--- config.mk ---
export PLATFORM = asap7
export DESIGN_NAME = instruction_dispatcher_flat
export DESIGN_NICKNAME = d
export VERILOG_FILES = /design/src/rtl/instruction_dispatcher_pkg.sv /design/src/rtl/instruction_dispatcher_if.sv /design/src/rtl/instruction_dispatcher_register_bank.sv /design/src/rtl/instruction_dispatcher.sv /design/src/flat_wrapper.sv
export SDC_FILE = /design/constraint.sdc
export NUM_CORES = 2
export LEC_CHECK = 0
export BUFFER_PORTS_ARGS = -buffer_cell BUFx2_ASAP7_75t_R
export CORE_MARGIN = 1.5
export CORE_UTILIZATION = 40
export CORNER = TC
export DETAILED_ROUTE_END_ITERATION = 7
export PLACE_DENSITY = 0.69
export SLEW_MARGIN = 20
export SYNTH_ARGS = -nofsm -noshare
export SYNTH_HDL_FRONTEND = slang
export SYNTH_SLANG_ARGS = --single-unit
export TNS_END_PERCENT = 10
--- constraint.sdc ---
# times in ps, capacitances in fF
create_clock -name clock -period 4330 [get_ports clock]
set_input_delay 433 -clock clock [delete_from_list [all_inputs] [get_ports clock]]
set_output_delay 433 -clock clock [all_outputs]
set_load 2 [all_outputs]
--- src/rtl/instruction_dispatcher_pkg.sv ---
// ISA types shared by the dispatcher, its register bank and the ALU.
// Dispatcher-specific additions: FSM state enum, HALT bit position, decode helper.
package instruction_dispatcher_pkg;

    localparam int MEMORY_ADDRESS_WIDTH = 8;
    localparam int MEMORY_DATA_WIDTH    = 16;
    localparam int REGISTER_SIZE        = 32;
    localparam int REGISTER_BANK_SIZE   = 16;
    localparam int REG_ADDR_WIDTH       = $clog2(REGISTER_BANK_SIZE);

    typedef enum logic [2:0] {
        ADD = 3'd0,
        AND = 3'd1,
        OR  = 3'd2,
        MUL = 3'd3,
        SHL = 3'd4,
        SHR = 3'd5,
        LW  = 3'd6,
        SW  = 3'd7
    } Operation;

    typedef struct packed {
        Operation                  op_code;
        logic [REG_ADDR_WIDTH-1:0] rs_1;
        logic [REG_ADDR_WIDTH-1:0] rs_2;
        logic [REG_ADDR_WIDTH-1:0] rd;
    } Instruction;

    typedef struct packed {
        logic [REGISTER_SIZE-1:0] op_2;
        logic [REGISTER_SIZE-1:0] op_1;
        Operation                 op_code;
    } AluPacket;

    typedef enum logic [3:0] {
        IDLE, FETCH, DECODE, ISSUE, WAIT_RESULT,
        MEM_ACCESS, MEM_WAIT, WRITEBACK, HALTED
    } DispatcherState;

    localparam int HALT_BIT          = 15;
    localparam int INSTRUCTION_WIDTH = $bits(Instruction);

    function automatic logic is_alu_op(Operation op);
        return !(op == LW || op == SW);
    endfunction

endpackage

--- src/rtl/instruction_dispatcher_if.sv ---
// Shared memory port plus ALU valid/ready channel seen by the dispatcher.
interface instruction_dispatcher_if;
    import instruction_dispatcher_pkg::*;

    logic [MEMORY_ADDRESS_WIDTH-1:0] mem_addr;
    logic                            mem_read;
    logic                            mem_write;
    logic [MEMORY_DATA_WIDTH-1:0]    mem_wr_data;
    logic [MEMORY_DATA_WIDTH-1:0]    mem_rd_data;
    AluPacket                        alu_packet;
    logic                            alu_valid;
    logic                            alu_ready;
    logic [REGISTER_SIZE-1:0]        alu_result;
    logic                            alu_result_valid;

    modport master (
        output mem_addr, mem_read, mem_write, mem_wr_data, alu_packet, alu_valid,
        input  mem_rd_data, alu_ready, alu_result, alu_result_valid
    );

    modport slave (
        input  mem_addr, mem_read, mem_write, mem_wr_data, alu_packet, alu_valid,
        output mem_rd_data, alu_ready, alu_result, alu_result_valid
    );

endinterface

--- src/rtl/instruction_dispatcher_register_bank.sv ---
// 16x32 register file: two asynchronous read ports, one synchronous write port.
module register_bank
    import instruction_dispatcher_pkg::*;
(
    input  logic                      clock,
    input  logic                      reset,
    input  logic [REG_ADDR_WIDTH-1:0] rd_addr_a,
    input  logic [REG_ADDR_WIDTH-1:0] rd_addr_b,
    output logic [REGISTER_SIZE-1:0]  rd_data_a,
    output logic [REGISTER_SIZE-1:0]  rd_data_b,
    input  logic                      wr_en,
    input  logic [REG_ADDR_WIDTH-1:0] wr_addr,
    input  logic [REGISTER_SIZE-1:0]  wr_data
);

    logic [REGISTER_BANK_SIZE-1:0][REGISTER_SIZE-1:0] regs;

    always_ff @(posedge clock or posedge reset) begin
        if (reset)
            regs <= '0;
        else if (wr_en)
            regs[wr_addr] <= wr_data;
    end

    assign rd_data_a = regs[rd_addr_a];
    assign rd_data_b = regs[rd_addr_b];

endmodule

--- src/rtl/instruction_dispatcher.sv ---
// Fetch/decode/issue front end: runs ALU ops through the external ALU,
// executes LW/SW locally on the shared memory port.
module instruction_dispatcher
    import instruction_dispatcher_pkg::*;
#(
    parameter logic [MEMORY_ADDRESS_WIDTH-1:0] RESET_PC = 8'h00
) (
    input  logic                            clock,
    input  logic                            reset,
    input  logic                            start,
    instruction_dispatcher_if.master        bus,
    output logic [MEMORY_ADDRESS_WIDTH-1:0] pc,
    output logic                            busy,
    output logic                            halted
);

    DispatcherState                  state;
    Instruction                      ir;
    Instruction                      fetched;
    logic [REGISTER_SIZE-1:0]        result_q;
    logic [REG_ADDR_WIDTH-1:0]       rd_addr_a, rd_addr_b;
    logic [REGISTER_SIZE-1:0]        rd_data_a, rd_data_b;
    logic [MEMORY_ADDRESS_WIDTH-1:0] next_pc;

    assign fetched = Instruction'(bus.mem_rd_data[INSTRUCTION_WIDTH-1:0]);
    assign next_pc = pc + 8'd1;

    // Operands come straight off the memory bus in DECODE so the packet can
    // be registered on the DECODE edge; later states read through ir.
    always_comb begin
        rd_addr_a = ir.rs_1;
        rd_addr_b = ir.rs_2;
        if (state == DECODE) begin
            rd_addr_a = fetched.rs_1;
            rd_addr_b = fetched.rs_2;
        end
    end

    register_bank u_bank (
        .clock     (clock),
        .reset     (reset),
        .rd_addr_a (rd_addr_a),
        .rd_addr_b (rd_addr_b),
        .rd_data_a (rd_data_a),
        .rd_data_b (rd_data_b),
        .wr_en     (state == WRITEBACK),
        .wr_addr   (ir.rd),
        .wr_data   (result_q)
    );

    always_ff @(posedge clock or posedge reset) begin
        if (reset) begin
            state           <= IDLE;
            pc              <= RESET_PC;
            ir              <= '0;
            result_q        <= '0;
            busy            <= 1'b0;
            halted          <= 1'b0;
            bus.mem_addr    <= '0;
            bus.mem_read    <= 1'b0;
            bus.mem_write   <= 1'b0;
            bus.mem_wr_data <= '0;
            bus.alu_packet  <= '0;
            bus.alu_valid   <= 1'b0;
        end else begin
            bus.mem_read  <= 1'b0;
            bus.mem_write <= 1'b0;
            case (state)
                IDLE, HALTED: if (start) begin
                    state        <= FETCH;
                    pc           <= RESET_PC;
                    bus.mem_addr <= RESET_PC;
                    bus.mem_read <= 1'b1;
                    busy         <= 1'b1;
                    halted       <= 1'b0;
                end
                FETCH: state <= DECODE;
                DECODE: begin
                    ir <= fetched;
                    if (bus.mem_rd_data[HALT_BIT]) begin
                        state  <= HALTED;
                        busy   <= 1'b0;
                        halted <= 1'b1;
                    end else if (is_alu_op(fetched.op_code)) begin
                        state          <= ISSUE;
                        bus.alu_valid  <= 1'b1;
                        bus.alu_packet <= '{op_2: rd_data_b, op_1: rd_data_a,
                                            op_code: fetched.op_code};
                    end else begin
                        state        <= MEM_ACCESS;
                        bus.mem_addr <= rd_data_a[MEMORY_ADDRESS_WIDTH-1:0];
                        if (fetched.op_code == SW) begin
                            bus.mem_write   <= 1'b1;
                            bus.mem_wr_data <= rd_data_b[MEMORY_DATA_WIDTH-1:0];
                        end else begin
                            bus.mem_read <= 1'b1;
                        end
                    end
                end
                ISSUE: if (bus.alu_ready) begin
                    bus.alu_valid <= 1'b0;
                    state         <= WAIT_RESULT;
                end
                WAIT_RESULT: if (bus.alu_result_valid) begin
                    result_q <= bus.alu_result;
                    state    <= WRITEBACK;
                end
                MEM_ACCESS: begin
                    if (ir.op_code == SW) begin
                        pc           <= next_pc;
                        bus.mem_addr <= next_pc;
                        bus.mem_read <= 1'b1;
                        state        <= FETCH;
                    end else begin
                        state <= MEM_WAIT;
                    end
                end
                MEM_WAIT: begin
                    result_q <= {{(REGISTER_SIZE-MEMORY_DATA_WIDTH){1'b0}}, bus.mem_rd_data};
                    state    <= WRITEBACK;
                end
                WRITEBACK: begin
                    pc           <= next_pc;
                    bus.mem_addr <= next_pc;
                    bus.mem_read <= 1'b1;
                    state        <= FETCH;
                end
                default: state <= IDLE;
            endcase
        end
    end

endmodule

--- src/flat_wrapper.sv ---
// flat-port wrapper written by rule: the top's interface ports become plain ports
module instruction_dispatcher_flat import instruction_dispatcher_pkg::*;
#(
    parameter logic [MEMORY_ADDRESS_WIDTH-1:0] RESET_PC = 8'h00
)
  (clock, reset, start, pc, busy, halted, bus_mem_addr, bus_mem_read, bus_mem_write, bus_mem_wr_data, bus_alu_packet, bus_alu_valid, bus_mem_rd_data, bus_alu_ready, bus_alu_result, bus_alu_result_valid);
  instruction_dispatcher_if bus_i ();
  input  logic clock;
  input  logic reset;
  input  logic start;
  output logic [MEMORY_ADDRESS_WIDTH-1:0] pc;
  output logic busy;
  output logic halted;
  output wire logic [$bits(bus_i.mem_addr)-1:0] bus_mem_addr;
  output wire logic [$bits(bus_i.mem_read)-1:0] bus_mem_read;
  output wire logic [$bits(bus_i.mem_write)-1:0] bus_mem_write;
  output wire logic [$bits(bus_i.mem_wr_data)-1:0] bus_mem_wr_data;
  output wire logic [$bits(bus_i.alu_packet)-1:0] bus_alu_packet;
  output wire logic [$bits(bus_i.alu_valid)-1:0] bus_alu_valid;
  input wire logic [$bits(bus_i.mem_rd_data)-1:0] bus_mem_rd_data;
  input wire logic [$bits(bus_i.alu_ready)-1:0] bus_alu_ready;
  input wire logic [$bits(bus_i.alu_result)-1:0] bus_alu_result;
  input wire logic [$bits(bus_i.alu_result_valid)-1:0] bus_alu_result_valid;
  assign bus_mem_addr = bus_i.mem_addr;
  assign bus_mem_read = bus_i.mem_read;
  assign bus_mem_write = bus_i.mem_write;
  assign bus_mem_wr_data = bus_i.mem_wr_data;
  assign bus_alu_packet = bus_i.alu_packet;
  assign bus_alu_valid = bus_i.alu_valid;
  assign bus_i.mem_rd_data = bus_mem_rd_data;
  assign bus_i.alu_ready = bus_alu_ready;
  assign bus_i.alu_result = bus_alu_result;
  assign bus_i.alu_result_valid = bus_alu_result_valid;
  instruction_dispatcher #(.RESET_PC(RESET_PC)) u_core (.clock(clock), .reset(reset), .start(start), .bus(bus_i), .pc(pc), .busy(busy), .halted(halted));
endmodule
# Word level (Yosys, flattened, before mapping)

Index checks and enable logic that the tools add are counted.

Register bits: 667
Input port bits: 53
Output and inout port bits: 104
Logic and storage cells: 120

Add/subtract/negate cells: 1
Order comparisons: 4
Equality and inequality tests: 19
Muxes and demuxes: 44
Bitwise gates (word level): 2
Reductions and logical operators: 17

Operators with widths:

| kind                                               | number |
|---|---|
| bitwise mux 512 bit                                | 1 |
| binary-select mux 32 bit (select 4 bit)            | 2 |
| demux 32 bit (select 4 bit)                        | 1 |
| two-way mux 32 bit                                 | 4 |
| case mux 32 bit (2 select lines)                   | 1 |
| two-way mux 8 bit                                  | 4 |
| case mux 4 bit (8 select lines)                    | 1 |
| case mux 8 bit (4 select lines)                    | 1 |
| two-way mux 4 bit                                  | 6 |
| case mux 8 bit (3 select lines)                    | 1 |
| == test 4 x 3 -> 1 bit, second input constant      | 4 |
| two-way mux 1 bit                                  | 16 |
| < comparator 4 x 5 -> 1 bit, second input constant | 3 |
| != test 2 bit, second input constant               | 7 |
| AND reduction 3 bit                                | 4 |
| == test 3 bit, second input constant               | 3 |
| adder 8 x 1 -> 8 bit, second input constant        | 1 |
| == test 4 x 2 -> 1 bit, second input constant      | 2 |
| AND reduction 4 bit                                | 2 |
| two-way mux 3 bit                                  | 2 |
| case mux 1 bit (2 select lines)                    | 3 |
| nonzero test 2 bit                                 | 3 |
| AND reduction 5 bit                                | 1 |
| == test 4 x 1 -> 1 bit, second input constant      | 1 |
| 12 further kinds                                   | 13 |

# Longest topological paths before layout

Word-level depth: 7
Gate-level depth with buffers: 11
Mapped depth without buffers: 8

# Cells and area by module

From an unflattened synthesis, not the netlist that was laid out.

Cells, all modules: 4135
Area total of the unflattened synthesis: 580.255 um^2

By module, submodules not included:

| module                 | times used | cells each | area an instance (um^2) | seq. area each (um^2) |
|---|---|---|---|---|
| register_bank          | 1          | 3387       | 472.407                 | 194.089 |
| instruction_dispatcher | 1          | 748        | 107.848                 | 58.757 |

# Worst setup path before layout

Ideal clock, no wire load.

Kind: in2reg
Start point: input port bus_mem_rd_data[4]
End point: register, netlist name u_core.bus.mem_wr_data[1]
Setup time: 19.2 ps
Arrival time: 677.1 ps
Data required time: 4310.8 ps
Setup slack: 3633.7 ps
Cell stages on the path: 8
Path buffers: 1
Cell sequence: OR4x1 NAND2x2 INVx3 BUFx3 OA211x2 OR3x1 AOI211x1 OA31x2

Longest elaborated chain between the ends: 3

Ends and longest elaborated chain:

| element                                  | RTL line                                   | source |
|---|---|---|
| start: declaration                       | flat_wrapper.sv:20                         | `input wire logic [$bits(bus_i.mem_rd_data)-1:0] bus_mem_rd_data;` |
| two-way mux 4 bit                        | instruction_dispatcher.sv:33               | `if (state == DECODE) begin` |
| binary-select mux 32 bit (select 4 bit)  | instruction_dispatcher_register_bank.sv:26 | `assign rd_data_b = regs[rd_addr_b];` |
| two-way mux 32 bit (not written as such) | instruction_dispatcher_register_bank.sv:26 |  |

No other way between the ends. The select of a mux whose other input is x is not followed.
A chain may end at the register's enable or synchronous reset.

# Worst setup path in the final report

Start point: input port bus_mem_rd_data[8]
End point: register, netlist name u_core.bus.alu_packet[29]

Longest elaborated chain between the ends: 3

Ends and longest elaborated chain:

| element                                  | RTL line                                   | source |
|---|---|---|
| two-way mux 4 bit                        | instruction_dispatcher.sv:33               |  |
| binary-select mux 32 bit (select 4 bit)  | instruction_dispatcher_register_bank.sv:25 | `assign rd_data_a = regs[rd_addr_a];` |
| two-way mux 32 bit (not written as such) | instruction_dispatcher_register_bank.sv:25 |  |

No other way between the ends. The select of a mux whose other input is x is not followed.

==> flow_summary.yaml <==
finish:
  antennaDiodeCount: 0
  area_growth_pct: 7.59
  final_net_count: 4690
  stdcell_area_sq_um: 623
  finalNonFillerCells: 5016
  post_route_cells_drive_above_1_share_pct: 23.0
sta:
  final_tns_setup_ps: 0
  timing.max_slew.rel_slack_pct: 12.4
  fmax_mhz: 1010
  slew_worst_pin_ps: 280
  final_hold_slack_ps: 56.7
  fin_crit_sh_pct: 22.9
  fin_crit_ps: 990
  final-max-slew-violation-count: 0
  clock_skew_ps: 10.8
  setup_repair_after_global_routing_missed_its_margin: "false"
  setup_viol: 0
  hold_viol_final: 0
synth:
  synth.avg_cell_area_sq_um: 0.141
  synth_ff_type: "DFFASRHQNx1"
  syn_inst: 4115
  number_of_distinct_library_cells_after_synthesis: 48
  ys_top_cells_by_area: "DFFASRHQNx1 44%, NAND2x1 10%, AND3x1 7.7%, AOI21x1 6.2%, OA21x2 6.0%"
  netlist.top_cell.by_area: "DFFASRHQNx1"
  postSynthRegisterBits: 667
  synthDominantCellAreaShare_pct: 43.6
  syn-cell-area_sq_um: 579
  ys.warnings.count: 1
  synth_sequential_area_ratio_pct: 43.6
  synth-async-reset-ratio_pct: 100
clock_tree:
  clk_path_buf_depth: 3
  holdBufCountCts: 0
  tritoncts_clock_tree: "done"
  clk_transition_reported_paths_ps: 17
  cts_made_buffers: 38
  ctsResizeCount: 0
  ctsHtreeMaxLevel: 2
  cts_sinks: 667
  cts_root_buf: "BUFx8"
  latest_clock_arrival_within_the_worst_skew_pair_ps: 103
  cts.repair_timing.setup_buffer_count: 0
routing:
  number_of_drc_violations_after_detailed_routing_iteration_0: 1504
  detailedRoute.firstPassIterationCount: 5
  detail_route.wl_per_cell_microns: 3.42
  drc: 0
  routed_wirelength_microns: 17200
  detailroute.via_count: 44850
  drt_via_density: 8.94
  antenna_violating_nets_left: 0
placement:
  gpl.final_weighted_congestion: 0.573
  dpl_cell_area_sq_um: 605
  detailedPlacementHpwl_microns: 9960
  numPlacedInstances: 4939
  input_output_buffers: 156
worst_setup_path:
  crit_arrival_ps: 1080
  maximum_net_fanout_on_the_critical_path: 56
  crit_chain: "BUFx2 > OR4x2 > NAND2x2 > BUFx3 > BUFx3 > NAND2x1 > AO33x2 > OR4x1 > AND3x2"
  required_time_of_the_critical_path_ps: 4420
  worst_path_largest_cell_delay_ps: 115
  start_kind: "input pin"
  crit_end_category: "flop"
  crit_path_top_delay_cell: "NAND2x2"
  worst_path_most_repeated_cell: "BUFx3"
  worst-setup-path-type: "in2reg"
grt:
  globalRouteOverflowTotal: 0
  grt_pass1_wl_microns: 24500
  via_count_of_the_first_global_routing_pass: 37619
  grt_max_degree: 122
  gr-usage-all-layers_pct: 11.7
pwr:
  power_mw: 1.20
  p_leak_nw: 412
  worst_ir_drop_vdd_uv: 796
  p_per_area_nw_per_um2: 1930
floorplan:
  die_area_sq_um: 1690
  initial_utilization_pct: 40.3
  fp.dieH_microns: 41.1
  rows: 140
  core_sq_um: 1440
  ios: 157
  chipWidth_microns: 41.1
run:
  cap_violations: 0
status:
  run_status: "finished clean"
min_path:
  min-delay-path-class: "reg2reg"
metrics by stage:
stage	utilization [%]	setup WS (ps)
after floorplan	-	2028
after CTS	43.2	3319
final	43.4	3340
after detailed placement	42.1	3209
after global routing	43.4	3351
after global placement	42.1	3218
state kept, by name (all words and copies together) (netlist names):
register and count:
u_core.busy 1, u_core.result_q 32, u_core.state 4, u_core.bus.mem_read 1
u_core.bus.mem_write 1, u_core.u_bank.regs 512, u_core.ir 15, u_core.bus.alu_packet 67
u_core.halted 1, u_core.bus.mem_addr 8, u_core.bus.alu_valid 1, u_core.bus.mem_wr_data 16
u_core.pc 8
cells in the mapped netlist (all sizes together) (8+ instances only):
| library cell | instances |
|---|---|
| AND2 | 150 |
| AND3 | 525 |
| AND4 | 18 |
| AO21 | 313 |
| AO22 | 8 |
| AO221 | 46 |
| AO32 | 13 |
| AO33 | 57 |
| AOI21 | 310 |
| AOI211 | 36 |
| AOI22 | 10 |
| BUF | 420 |
| DFFASRHQN | 667 |
| INV | 228 |
| NAND2 | 672 |
| NOR2 | 10 |
| OA21 | 341 |
| OA211 | 85 |
| OA222 | 15 |
| OA31 | 34 |
| OA33 | 34 |
| OAI21 | 13 |
| OR3 | 35 |
| OR4 | 37 |
final timing paths:
check | start | to | slack, ps | depth (start not counted)
worst max-delay path | bus_mem_rd_data[8] | u_core.bus.alu_packet[29] | 3340 | 9
worst min-delay path | u_core.bus.alu_valid | u_core.bus.alu_valid | 57 | 1
worst max register to register | u_core.state[2] | u_core.bus.alu_packet[29] | 3472 | 9
worst min register to register | u_core.bus.alu_valid | u_core.bus.alu_valid | 57 | 1
max in group asynchronous | reset | u_core.u_bank.regs[162] | 3457 | 8
min in group asynchronous | reset | u_core.u_bank.regs[187] | 350 | 2
layout make-up:
type | instances | area, sq um
Fill cell | 7069 | 814
Multi-Input combinational cell | 2799 | 284
Sequential cell | 667 | 253
Tie cell | 667 | 29.2
Timing Repair Buffer | 236 | 20.8
Clock buffer | 57 | 14.5
Inverter | 228 | 10.2
Tap cell | 351 | 10.2
Clock inverter | 11 | 1.24
report_power, final:
| group | internal [mW] | switching [mW] | leakage (nW) |
|---|---|---|---|
| sequential | 0.286 | 0.0975 | 109 |
| combinational | 0.314 | 0.366 | 280 |
| clock | 0.0710 | 0.0681 | 23.6 |
| total | 0.671 | 0.532 | 412 |
worst max-delay path: cells and delay by family:
family,cells,cell delay (ps)
simple gates,5,270
buf+inv,3,224
compound gates,1,47
per-layer routing:
layer | global-route usage, % | vias to the layer above | routed length, microns
M7 | 0 | - | 0
M6 | 0 | 0 | 4
M5 | 1.22 | 12 | 264
M4 | 4.10 | 310 | 2870
M3 | 23.4 | 4380 | 8260
M2 | 28.3 | 25392 | 5760
M1 | - | 14756 | -
layout by cell type (no fill, tap or decap), types with 4 or more instances in the layout:
master       synthesis  final
BUFx8                0     10
AO33x2              57     57
AND3x1             511    511
OA222x2             15     15
OA211x2             85     85
AND4x1              18     18
OR4x1               36     36
BUFx2              371    162
DFFASRHQNx1        667    667
BUFx3               35     61
TIEHIx1              1    667
AO21x1             310    310
AND3x2              14     14
NOR2x1              10     10
AOI22x1             10     10
OA21x2             341    341
NAND2x1            666    666
AO31x2               5      5
INVx1              222    221
BUFx10               0      8
OAI21x1             13     13
AOI21x1            310    310
OA33x2              34     34
INVx4                0      7
BUFx6f              10     13
NAND2x2              6      6
AOI211x1            36     36
OR2x2                7      7
OR3x1               34     34
INVx3                2      4
OAI22x1              6      6
AO221x1             46     46
AOI221x1             6      6
AO22x1               8      8
BUFx16f              0     36
OA31x2              34     34
AO32x1              13     13
AND2x2             149    149
cells by family after synthesis:
logic type	count (synthesis)	synth area share, %
other	1	0.00755
XOR/XNOR	3	0.0830
AO/OA/AOI/OAI	1338	26.7
flip-flops	667	43.6
AND/OR/NAND/NOR	1458	22.3
buffers and inverters	648	7.27
Power figures use the tool's default switching activity.
